File: config.mk
export PLATFORM = asap7
export DESIGN_NAME = spi_register_file
export DESIGN_NICKNAME = d
export VERILOG_FILES = /design/src/rtl/spi_register_file.sv
export SDC_FILE = /design/constraint.sdc
export NUM_CORES = 1
export LEC_CHECK = 0
export BUFFER_PORTS_ARGS = -buffer_cell BUFx2_ASAP7_75t_R
export CORE_MARGIN = 3
export CORE_UTILIZATION = 50
export CORNER = TC
export DETAILED_ROUTE_END_ITERATION = 16
export PLACE_DENSITY = 0.85
export SLEW_MARGIN = 20
export SYNTH_ARGS = -nofsm -noshare
export SYNTH_HDL_FRONTEND = slang
export SYNTH_SLANG_ARGS = --single-unit
File: constraint.sdc
# times in ps, capacitances in fF
create_clock -name clock_in -period 890 [get_ports clock_in]
set_clock_uncertainty 20 [all_clocks]
set_input_delay 89 -clock clock_in [delete_from_list [all_inputs] [get_ports clock_in]]
set_output_delay 89 -clock clock_in [all_outputs]
set_load 2 [all_outputs]
File: src/rtl/spi_register_file.sv
// SPI-addressable register bank: atomic multi-byte writes, coherent snapshot reads of live status.
// Latency: response 1 cycle after operand count, commit/strobe 1 cycle after release; no backpressure.
module spi_register_file #(
    parameter logic [7:0] BASE_ADDRESS   = 8'h20,
    parameter int         REGISTER_COUNT = 4,
    parameter int         REGISTER_BYTES = 2,
    parameter logic [REGISTER_COUNT*REGISTER_BYTES*8-1:0] RESET_VALUE = '0,
    parameter logic [REGISTER_COUNT-1:0] WRITABLE_MASK = 4'b0111
) (
    input  logic                                      clock_in,
    input  logic                                      reset_in,
    input  logic [7:0]                                opcode_in,
    input  logic                                      opcode_valid_in,
    input  logic [7:0]                                operand_in,
    input  logic                                      operand_valid_in,
    input  logic [31:0]                               operand_count_in,
    input  logic [REGISTER_COUNT*REGISTER_BYTES*8-1:0] status_values_in,
    output logic [7:0]                                response_out,
    output logic                                      response_valid_out,
    output logic [REGISTER_COUNT*REGISTER_BYTES*8-1:0] register_values_out,
    output logic [REGISTER_COUNT-1:0]                 register_write_strobe_out
);
    localparam int W     = REGISTER_BYTES * 8;
    localparam int IDX_W = (REGISTER_COUNT > 1) ? $clog2(REGISTER_COUNT) : 1;

    localparam logic [1:0] ST_IDLE   = 2'd0;
    localparam logic [1:0] ST_ACTIVE = 2'd1;
    localparam logic [1:0] ST_IGNORE = 2'd2;
    localparam logic [1:0] ST_COMMIT = 2'd3;

    logic [1:0]                  r_state;
    logic                        r_opcode_valid;
    logic                        r_pending;
    logic [IDX_W-1:0]            r_index;
    logic [W-1:0]                r_snapshot;
    logic [W-1:0]                r_shadow;
    logic [REGISTER_BYTES-1:0]   r_mask;
    logic [REGISTER_COUNT*W-1:0] r_regs;
    logic [REGISTER_COUNT-1:0]   r_strobe;
    logic [7:0]                  r_response;
    logic                        r_response_valid;

    logic                        w_rise;
    logic [8:0]                  w_offset;
    logic                        w_in_range;
    logic [IDX_W-1:0]            w_new_index;
    logic                        w_start;
    logic                        w_entry;
    logic [IDX_W-1:0]            w_sel_index;
    logic                        w_sel_writable;
    logic [W-1:0]                w_snap_src;
    logic [W-1:0]                w_shadow_next;
    logic [REGISTER_BYTES-1:0]   w_mask_next;
    logic [7:0]                  w_read_byte;
    logic [1:0]                  w_state_next;
    logic                        w_commit;

    assign w_rise      = opcode_valid_in & ~r_opcode_valid;
    assign w_offset    = {1'b0, opcode_in} - {1'b0, BASE_ADDRESS};
    assign w_in_range  = ~w_offset[8] && (w_offset < 9'(REGISTER_COUNT));
    assign w_new_index = w_offset[IDX_W-1:0];

    // A rising edge seen during COMMIT is replayed from r_pending in the next IDLE cycle.
    assign w_start     = (r_state == ST_IDLE) && opcode_valid_in && (w_rise || r_pending);
    assign w_entry     = w_start && w_in_range;

    assign w_sel_index    = w_entry ? w_new_index : r_index;
    assign w_sel_writable = WRITABLE_MASK[w_sel_index];

    // On entry the read path uses the value being snapshotted so the first byte is valid at once.
    assign w_snap_src = !w_entry       ? r_snapshot :
                        w_sel_writable ? r_regs[w_sel_index*W +: W] :
                                         status_values_in[w_sel_index*W +: W];

    always_comb begin
        w_shadow_next = r_shadow;
        w_mask_next   = r_mask;
        w_read_byte   = 8'h00;
        for (int b = 0; b < REGISTER_BYTES; b++) begin
            if (operand_count_in == 32'(b)) begin
                w_read_byte = w_snap_src[(REGISTER_BYTES-1-b)*8 +: 8];
                if (r_state == ST_ACTIVE && operand_valid_in) begin
                    w_shadow_next[(REGISTER_BYTES-1-b)*8 +: 8] = operand_in;
                    w_mask_next[b] = 1'b1;
                end
            end
        end
    end

    always_comb begin
        w_state_next = r_state;
        case (r_state)
            ST_IDLE:   if (w_start) w_state_next = w_in_range ? ST_ACTIVE : ST_IGNORE;
            ST_ACTIVE: if (!opcode_valid_in)
                           w_state_next = (w_sel_writable && (&w_mask_next)) ? ST_COMMIT : ST_IDLE;
            ST_IGNORE: if (!opcode_valid_in) w_state_next = ST_IDLE;
            default:   w_state_next = ST_IDLE;
        endcase
    end

    assign w_commit = (r_state == ST_ACTIVE) && (w_state_next == ST_COMMIT);

    always_ff @(posedge clock_in) begin
        if (reset_in) begin
            r_state          <= ST_IDLE;
            // Track the live level so a transaction still open at release is not seen as a new edge.
            r_opcode_valid   <= opcode_valid_in;
            r_pending        <= 1'b0;
            r_index          <= '0;
            r_snapshot       <= '0;
            r_shadow         <= '0;
            r_mask           <= '0;
            r_regs           <= RESET_VALUE;
            r_strobe         <= '0;
            r_response       <= 8'h00;
            r_response_valid <= 1'b0;
        end else begin
            r_state        <= w_state_next;
            r_opcode_valid <= opcode_valid_in;
            r_pending      <= (r_state == ST_COMMIT) && w_rise;
            if (w_entry) begin
                r_index    <= w_new_index;
                r_snapshot <= w_snap_src;
                r_shadow   <= '0;
                r_mask     <= '0;
            end else if (r_state == ST_ACTIVE) begin
                r_shadow <= w_shadow_next;
                r_mask   <= w_mask_next;
            end
            r_strobe <= '0;
            if (w_commit) begin
                r_regs[r_index*W +: W] <= w_shadow_next;
                r_strobe[r_index]      <= 1'b1;
            end
            r_response_valid <= (w_state_next == ST_ACTIVE);
            r_response       <= (w_state_next == ST_ACTIVE) ? w_read_byte : 8'h00;
        end
    end

    assign response_out              = r_response;
    assign response_valid_out        = r_response_valid;
    assign register_values_out       = r_regs;
    assign register_write_strobe_out = r_strobe;

endmodule
==> metrics, run 1 <==
Worst Hold Class=input port to register; core area=approximately 160 µm²; Final setup viols=0; Distinct cells, synth=30; Seq/Total Area, Yosys=0.3633; Crit Path Category=register to register; drt first-iter violations=between 100 and 150; TritonCTS clock tree=built; # resized after CTS=0; final cell count without fillers=~800; WL M2=roughly 650 µm; ys flop type=DFFHQNx1; # DRC=0; critical path required time=930 ps; WL final=around 2100 µm; DRT Pass-1 Iters=4; unrepaired setup endpoints after global routing=false; filler cell count=778; first-pass GRT wire length=between 3000 and 4000 µm; site row count=between 40 and 50; DP HPWL=between 1500 and 2000 µm; minimum clock period=between 500 and 600 ps; outcome=finished, final reports clean; clk sink count=101; CTS root buffer=BUFx4; Leak=approximately 84 nW; via count=around 6.0k; worst-margin pin slew=roughly 220 ps; Cells after DPL=approximately 780; routability cong.=about 0.57; DR top layer=M5; Worst-Skew Late Latency=just under 70 ps; Max Cap Viol=0; antenna viol nets, final=0; TritonCTS buffer count=9; Yosys warnings=1; share of cells above drive strength 1=0.4668; top-level I/O count=193; vias in the first global route=5606; f_max=1.799 GHz; Total GRT Usage=0.07084; DR WL/cell=between 2 and 3 µm; worst rel slew slack=0.3259; mapped cell area=around 81 µm²; Max clock buf depth=2; Mapped Cells=604; Die Y=between 15 and 20 µm; Sum Neg Setup Slack=0 ps; asr flop ratio synth=0; Antenna diodes=0; vias per cell=around 7.5; worst path arrival time=596 ps; Setup crit end kind=register; Port Buffers=around 130; largest net degree at the start of global routing=52; Area Growth Syn to Fin=12.39%; post-CTS setup repair buffer count=0; H-tree depth=3; DR WL M3=~930 µm; starting density of the core=0.5143; Clock transition at path regs=28 ps; final max-slew violation count=0; Routed M4 length=330 µm; VDD IR max=about 950 µV; die span in x=around 19 µm; Overflow after GRT=0; die area=roughly 350 µm²; Max Fanout on Critical Path=42; endpoints failing hold=0; pwr/cell area=2540 nW/µm²; CP startpoint kind=register; Yosys reg bits=101; CTS hold repair buffers=0; Avg Inst Size Synth=0.1342 µm²; # nets final=between 800 and 900; period utilization=0.6244
==> final timing paths <==
kind | from | endpoint | slack (ps) | depth (start not counted)
setup reg to reg | r_state[1] | register_values_out[33] | 334 | 7
setup / recovery | r_state[1] | register_values_out[33] | 334 | 7
hold reg to reg | r_opcode_valid | r_pending | 40 | 1
hold / removal | opcode_valid_in | r_opcode_valid | 13 | 1
==> state kept, by name, indices dropped and copies added (netlist names) <==
name	cells
r_state	2
response_valid_out	1
response_out	8
r_mask	2
r_snapshot	16
r_pending	1
r_opcode_valid	1
r_index	2
r_shadow	16
register_values_out	48
register_write_strobe_out	4
==> area by class of cell <==
type	instances	area, µm²	share of cell area
Multi-Input combinational cell	356	43.08	0.4729
Sequential cell	101	29.45	0.3233
Timing Repair Buffer	132	9.681	0.1063
Inverter	85	3.718	0.04081
Tap cell	92	2.683	0.02944
Clock buffer	12	1.400	0.01536
Tie cell	17	0.7436	0.008161
Clock inverter	4	0.3499	0.003841
==> routing by layer <==
metal	vias to the layer above	track usage
M4	128	0.04190
M2	3078	0.1326
M6	0	0
M3	476	0.1371
M7	-	0
M1	2277	-
M5	0	0.03613
==> per-stage QoR <==
stage | area [µm²] | hold WS [ps] | power [W] | util | setup slack [ps]
detailed placement | 89.36 | 41.74 | 0.0001600 | 0.5670 | 291.7
global route | 91.11 | 7.389 | 0.0002365 | 0.5781 | 312.2
finish | 91.11 | 12.91 | 0.0002314 | 0.5781 | 334.3
global placement | 89.36 | 38.49 | 0.0001597 | 0.5670 | 297.8
floorplan | 81.76 | 37.60 | 0.0001545 | - | 466.8
CTS | 91.11 | 10.94 | 0.0002312 | 0.5781 | 327.4
==> report_power, final <==
part           total [W]  internal (W)  switching (W)
registers       0.000134      0.000133    0.000000177
clock network  0.0000771     0.0000312      0.0000460
logic          0.0000207    0.00000922      0.0000114
==> kinds of logic (layout without fill, tap and decap cells) <==
| family | count (synthesis) | in the layout | share of synthesized area |
|---|---|---|---|
| simple gates | 142 | 142 | 0.1642 |
| flops | 101 | 101 | 0.3633 |
| other cells | 1 | 17 | 0.0005396 |
| buf+inv | 146 | 233 | 0.1047 |
| compound gates | 214 | 214 | 0.3673 |
==> synthesized netlist by cell type, types with 2 or more instances <==
| cell type | count | area, µm² |
|---|---|---|
| OA211x2 | 58 | 6.765 |
| AND2x2 | 50 | 4.374 |
| AO22x1 | 3 | 0.3937 |
| NOR2x1 | 12 | 1.050 |
| OA21x2 | 19 | 1.939 |
| OA31x2 | 8 | 1.750 |
| AOI21x1 | 22 | 2.566 |
| OR5x1 | 4 | 0.4666 |
| OR3x1 | 4 | 0.3499 |
| AND3x1 | 6 | 0.5249 |
| BUFx2 | 55 | 4.010 |
| BUFx3 | 2 | 0.1750 |
| AO32x1 | 6 | 0.6998 |
| AO21x1 | 45 | 3.937 |
| BUFx6f | 4 | 0.5832 |
| AND5x1 | 9 | 1.050 |
| AO31x2 | 41 | 9.564 |
| NAND2x2 | 2 | 0.2916 |
| AOI211x1 | 11 | 1.925 |
| NAND2x1 | 37 | 3.237 |
| DFFHQNx1 | 101 | 29.45 |
| OR4x1 | 13 | 1.327 |
| INVx1 | 85 | 3.718 |
==> worst max-delay path, cell delays in order, from the launching register on <==
cell and delay [ps]:
DFFHQNx1 67, INVx1 25, AOI211x1 88, NAND2x1 109
AOI211x1 29, BUFx3 72, AND3x1 83, AOI211x1 36
==> cell usage in the layout (no fill, tap or decap), drive strengths merged <==
| cell type | instances |
|---|---|
| OR5 | 5 |
| AOI21 | 22 |
| AND3 | 6 |
| OR4 | 13 |
| OA211 | 58 |
| OA31 | 8 |
| AO21 | 45 |
| TIELO | 17 |
| OR3 | 5 |
| AND2 | 51 |
| AO32 | 6 |
| DFFHQN | 101 |
| NOR2 | 12 |
| AND4 | 1 |
| AO22 | 3 |
| AO211 | 1 |
| INV | 89 |
| AOI211 | 11 |
| AO31 | 41 |
| NAND2 | 39 |
| BUF | 144 |
| AND5 | 9 |
| NOR3 | 1 |
| OA21 | 19 |
Note: power is estimated with default switching activity, not from simulation.
==> run 2: changes to the inputs <==
--- a/config.mk
+++ b/config.mk
@@ -5,12 +5,13 @@
 export SDC_FILE = /design/constraint.sdc
 export NUM_CORES = 1
 export LEC_CHECK = 0
+export ABC_AREA = 1
 export BUFFER_PORTS_ARGS = -buffer_cell BUFx2_ASAP7_75t_R
 export CORE_MARGIN = 3
 export CORE_UTILIZATION = 50
 export CORNER = TC
 export DETAILED_ROUTE_END_ITERATION = 16
-export PLACE_DENSITY = 0.85
+export PLACE_DENSITY = 0.84
 export SLEW_MARGIN = 20
 export SYNTH_ARGS = -nofsm -noshare
 export SYNTH_HDL_FRONTEND = slang
==> constraint.sdc (replaced) <==
# times in ps, capacitances in fF
create_clock -name clock_in -period 570 [get_ports clock_in]
set_clock_uncertainty 20 [all_clocks]
set_input_delay 57 -clock clock_in [delete_from_list [all_inputs] [get_ports clock_in]]
set_output_delay 57 -clock clock_in [all_outputs]
set_load 2 [all_outputs]
==> metrics, run 2 <==
final max-slew violation count=0; outcome=finished, final reports clean; CP startpoint kind=register; WL final=2158 µm; endpoints failing hold=0; Max Cap Viol=0; DR WL/cell=around 2.3 µm; Die Y=slightly below 20 µm; Final setup viols=0; largest net degree at the start of global routing=48; post-route cell area=just over 100 µm²; Avg Inst Size Synth=0.1236 µm²; worst path arrival time=~510 ps; vias in the first global route=just under 6k; drt first-iter violations=around 130; reg2reg end=register_values_out[45]; site row count=between 40 and 50; cell taking the most area after synthesis=DFFHQNx1; M2 usage=0.1453; DP HPWL=1736 µm; Worst R2R Path Depth=10; starting density of the core=0.5197; H-tree depth=3; via count=roughly 6.4k; unrepaired setup endpoints after global routing=false; pre-CTS setup slack=88.70 ps; synth cell count leaders=OAI21x1, AOI21x1, DFFHQNx1; R2R Setup Slk=90 ps; hold slack=~9.9 ps; core area=172.9 µm²; Total GRT Usage=0.06892; Yosys warnings=1; fraction of the mapped netlist area in simple logic gates=0.2908; Worst Setup EP=register_values_out[45]; commonest non-fill, non-tap cell in the layout=BUFx2; worst-margin pin slew=232.4 ps; die span in x=about 19 µm; placed inst area=slightly below 100 µm²; Antenna diodes=0; share of cells above drive strength 1=0.2675; M3 Use GR=0.1263; antenna viol nets, final=0; # DRC=0; top-level I/O count=a little under 200; register area=29.45 µm²; period utilization=0.8417; # nets final=about 950; clk sink count=101; compound-cell area share of the yosys netlist=0.2902; Distinct cells, synth=21; dominant cells by area after synthesis=DFFHQNx1, OAI21x1, AOI21x1; routability cong.=0.5532; critical path required time=roughly 600 ps; first-pass GRT wire length=between 3000 and 4000 µm; M4 Usage GRT=0.03474; worst rel slew slack=0.2739; area share of fa/ha/maj cells after synthesis=0; DRT Pass-1 Iters=4; Clock transition at path regs=between 20 and 30 ps; reg2reg start=r_state[0]; Mapped Cells=approximately 730; vias per cell=between 6 and 7; CTS root buffer=BUFx4; Setup WS post-layout=about 90 ps; Yosys reg bits=between 100 and 150; Sum Neg Setup Slack=0 ps; Setup crit end kind=register; Largest register FFs=between 40 and 50; Area Growth Syn to Fin=13.03%; multi-input logic area=~52 µm²; Crit Path Category=register to register; f_max=2.084 GHz; filler cell count=around 900; ys flop type=DFFHQNx1; Worst Hold Class=input port to register; TritonCTS buffer count=9; XOR/XNOR share of the synthesized area=0; VDD IR max=between 1000 and 1500 µV; Leak=90.99 nW; most frequent cell after synthesis=OAI21x1; CP startpoint=r_state[0]; die area=around 380 µm²; Max clock buf depth=2; Max Fanout on Critical Path=18; main combinational cell family by area after synthesis=simple AND/OR/NAND/NOR gates; most frequent cells in the layout=BUFx2, OAI21x1, AOI21x1, DFFHQNx1, INVx1; TritonCTS clock tree=built; Worst-Skew Late Latency=67 ps; Overflow after GRT=0; pwr/cell area=roughly 3600 nW/µm²; minimum clock period=around 480 ps; Seq/Total Area, Yosys=0.3278; mapped cell area=between 80 and 90 µm²; Top Usage Layer GRT=M2; share of the synthesized area in the top cell type=0.3278; Port Buffers=roughly 130; asr flop ratio synth=0
[run 2: per-layer routing]
metal	wire length (µm)	vias to the layer above
M1	-	2525
M2	773	3387
M3	958	409
M4	281	92
M5	145	0
M6	0	0
M7	0	-
[run 2: critical path, stage by stage (launching register included)]
cell and delay [ps]:
DFFHQNx1 74, NAND3x1 28, NOR2x1 26, NAND2x1 35, OAI21x1 22, NOR2x2 50, NOR3x1 47, NAND2x2 56
BUFx3 58, OAI21x1 19, AOI21x1 15
[run 2: worst min path at each step]
stage | endpoint | from | cells after the start | slack [ps]
after floorplan | r_opcode_valid | opcode_valid_in | 0 | 26
after global placement | r_pending | r_opcode_valid | 1 | 42
after detailed placement | r_pending | r_opcode_valid | 1 | 43
after CTS | r_snapshot[0] | status_values_in[48] | 4 | 7
after global routing | r_snapshot[2] | status_values_in[50] | 4 | 5
final | r_snapshot[0] | status_values_in[48] | 4 | 10
[run 2: logic make-up (layout without fill, tap and decap cells)]
family	count (synthesis)	in the layout
AO/OA/AOI/OAI	227	227
buffers and inverters	145	243
other	1	17
AND/OR/NAND/NOR	253	253
flip-flops	101	101
[run 2: metrics by stage]
| stage | power (W) | cells | utilization |
|---|---|---|---|
| after CTS | 0.0003708 | 937 | 0.5875 |
| after detailed placement | 0.0002425 | 919 | 0.5745 |
| after floorplan | 0.0002341 | 743 | - |
| after global placement | 0.0002423 | 919 | 0.5745 |
| final | 0.0003698 | 937 | 0.5875 |
| after global routing | 0.0003786 | 937 | 0.5875 |
[run 2: area by class of cell]
type / instances / share of cell area
tie: 17 / 0.007322
multi-input combinational: 480 / 0.5140
timing repair buffer: 141 / 0.1034
clock buffer: 15 / 0.01996
clock inverter: 1 / 0.0007179
sequential: 101 / 0.2900
tap: 96 / 0.02757
inverter: 86 / 0.03704
[run 2: power by group]
group	switching (W)	total (W)	internal, W
clock	0.0000683	0.000136	0.0000679
sequential	0.000000320	0.000209	0.000208
combinational	0.0000153	0.0000248	0.00000947
total	0.0000839	0.000370	0.000286
[run 2: timing repair]
| item | 4_1_cts | 5_1_grt |
|---|---|---|
| hold endpoints to repair | 1 | 0 |
| hold buffers | 2 | 0 |
| setup buffers | 0 | 0 |
| resized for setup | 0 | 0 |
==> run 3: changes to the inputs <==
--- a/config.mk
+++ b/config.mk
@@ -5,13 +5,13 @@
 export SDC_FILE = /design/constraint.sdc
 export NUM_CORES = 1
 export LEC_CHECK = 0
-export ABC_AREA = 1
+export ABC_AREA = 0
 export BUFFER_PORTS_ARGS = -buffer_cell BUFx2_ASAP7_75t_R
 export CORE_MARGIN = 3
-export CORE_UTILIZATION = 50
+export CORE_UTILIZATION = 48
 export CORNER = TC
 export DETAILED_ROUTE_END_ITERATION = 16
-export PLACE_DENSITY = 0.84
+export PLACE_DENSITY = 0.86
 export SLEW_MARGIN = 20
 export SYNTH_ARGS = -nofsm -noshare
 export SYNTH_HDL_FRONTEND = slang
==> constraint.sdc (replaced) <==
# times in ps, capacitances in fF
create_clock -name clock_in -period 420 [get_ports clock_in]
set_clock_uncertainty 20 [all_clocks]
set_input_delay 42 -clock clock_in [delete_from_list [all_inputs] [get_ports clock_in]]
set_output_delay 42 -clock clock_in [all_outputs]
set_load 2 [all_outputs]
==> metrics, run 3 (same netlist as run 1, synthesis figures left out) <==
outcome=finished, final reports clean; most frequent cells in the layout=BUFx2, DFFHQNx1, INVx1, OA211x2, AND2x2; Worst Path Buf+Inv=2; Total GRT Usage=0.06767; WL M2=~650 µm; Comb power frac=0.091; H-tree depth=3; Max Cap Viol=0; top-level I/O count=about 190; minimum clock period=roughly 380 ps; VDD IR max=roughly 1900 µV; DR WL M3=about 930 µm; Max Fanout on Critical Path=19; worst-margin pin slew=163.7 ps; worst path arrival time=around 420 ps; Max clock buf depth=2; f_max=2.622 GHz; # DRC=0; Worst Hold Class=input port to register; period utilization=0.9081; beginning of the worst hold path=operand_in[1]; most frequent CP cell=AOI211x1; sw frac=0.2424; slowest stage delay, CP=68 ps; vias in the first global route=5593; post-CTS setup repair buffer count=0; Clock power frac=0.343; pwr/cell area=around 5300 nW/µm²; WL final=roughly 2100 µm; Port Buffers=about 130; Crit Path Category=register to register; antenna viol nets, final=0; Area Growth Syn to Fin=15.49%; Largest register FFs=between 40 and 50; Sum Neg Setup Slack=0 ps; Overflow after GRT=0; largest net degree at the start of global routing=between 40 and 50; # nets final=between 800 and 900; drt first-iter violations=between 150 and 200; critical path required time=about 460 ps; final cell count without fillers=around 830; starting density of the core=0.4929; first-pass GRT wire length=roughly 3100 µm; vias per cell=between 7 and 8; endpoints failing hold=0; worst rel slew slack=0.4886; die area=360.8 µm²; crit path max-delay cell type=DFFHQNx1; R2R Setup Slk=39 ps; final max-slew violation count=0; Routed M4 length=approximately 320 µm; die span in x=19.00 µm; Final setup viols=0; Die Y=between 15 and 20 µm; power share of the sequential group=0.565; DP HPWL=1703 µm; TritonCTS buffer count=9; Hold Path End=register_values_out[33]; share of cells above drive strength 1=0.4850; CP startpoint kind=register; reg2reg start=r_state[1]; Clock transition at path regs=between 20 and 30 ps; Worst R2R Path Depth=7; site row count=between 40 and 50; NetSw=around 0.00012 W; CTS root buffer=BUFx4; core area=between 150 and 200 µm²; DRT Pass-1 Iters=4; Min-Delay Path Depth=4; routability cong.=roughly 0.56; Leak=roughly 88 nW; DR WL/cell=between 2 and 3 µm; CP top delay family=compound AO/OA/AOI/OAI gates; via count=between 5k and 6k; Int Power=approximately 0.00038 W; clk sink count=between 100 and 150; worst-path cell chain=INVx1, AOI211x1, NAND2x1, AOI211x1, BUFx6f, AND3x1, AOI211x1; Antenna diodes=0; reg2reg end=register_values_out[32]; TritonCTS clock tree=built; unrepaired setup endpoints after global routing=false; commonest non-fill, non-tap cell in the layout=BUFx2; Cells after DPL=approximately 800; DR top layer=M5; Setup crit end kind=register; Worst-Skew Late Latency=between 60 and 70 ps
-- run 3: cell types whose count changed in the layout (fill, tap and decap cells not counted), moves of 9 or more --
cell | before | now
NAND2x1 | 65 | 37
OR4x1 | 0 | 13
OA211x2 | 0 | 58
NAND3x1 | 46 | 0
OA21x2 | 10 | 19
AO21x1 | 9 | 45
AO31x2 | 0 | 41
AOI211x1 | 0 | 11
AOI21x1 | 102 | 22
NOR2x1 | 76 | 12
OAI21x1 | 105 | 0
-- run 3: layout make-up --
class	count	area (µm²)
Tie cell	17	0.7436
Fill cell	820	70.84
Inverter	85	3.718
Multi-Input combinational cell	356	43.08
Sequential cell	101	29.45
Clock buffer	12	1.589
Tap cell	94	2.741
Clock inverter	4	0.3208
Timing Repair Buffer	157	11.97
-- run 3: repair_timing --
item                      CTS  global route
gates resized for setup     0             0
hold buffers                4             5
hold endpoints to repair   12             5
-- run 3: per-stage QoR --
| stage | cell area, µm² | hold WS, ps | utilization | power, W | setup WS [ps] |
|---|---|---|---|---|---|
| finish | 93.62 | 1.977 | 0.5692 | 0.0005008 | 38.58 |
| CTS | 93.25 | 0.1390 | 0.5670 | 0.0005000 | 39.42 |
| global route | 93.62 | 0.5235 | 0.5692 | 0.0005117 | 27.71 |
| floorplan | 81.76 | 11.39 | - | 0.0003274 | 43.75 |
| global placement | 91.05 | 38.01 | 0.5536 | 0.0003393 | 27.46 |
| detailed placement | 91.05 | 38.84 | 0.5536 | 0.0003397 | 27.02 |
-- run 3: worst max-delay path by stage --
stage | startpoint | to | slack, ps | cells after the start
floorplan | operand_count_in[31] | register_values_out[17] | 44 | 8
global placement | operand_count_in[17] | register_values_out[8] | 27 | 7
detailed placement | operand_count_in[31] | register_values_out[8] | 27 | 7
CTS | r_state[1] | register_values_out[32] | 39 | 7
global route | r_state[1] | register_values_out[33] | 28 | 7
finish | r_state[1] | register_values_out[32] | 39 | 7
-- run 3: power groups by stage --
stage / logic [W] / clock network, W / registers (W)
3_5_place_dp: 0.0000439 / 0 / 0.000296
3_3_place_gp: 0.0000435 / 0 / 0.000296
6_report: 0.0000458 / 0.000172 / 0.000283
2_1_floorplan: 0.0000316 / 0 / 0.000296
5_1_grt: 0.0000479 / 0.000181 / 0.000283
4_1_cts: 0.0000446 / 0.000172 / 0.000283
-- run 3: worst reg2reg max path: stages (launching register included) --
cell and delay, ps:
DFFHQNx1 68, INVx1 25, AOI211x1 48, NAND2x1 36
AOI211x1 38, BUFx6f 39, AND3x1 65, AOI211x1 36
-- run 3: metal layers --
metal	global-route usage	vias up
M7	0	-
M6	0	0
M5	0.03755	0
M4	0.04031	116
M3	0.1292	439
M2	0.1262	3068
M1	-	2327
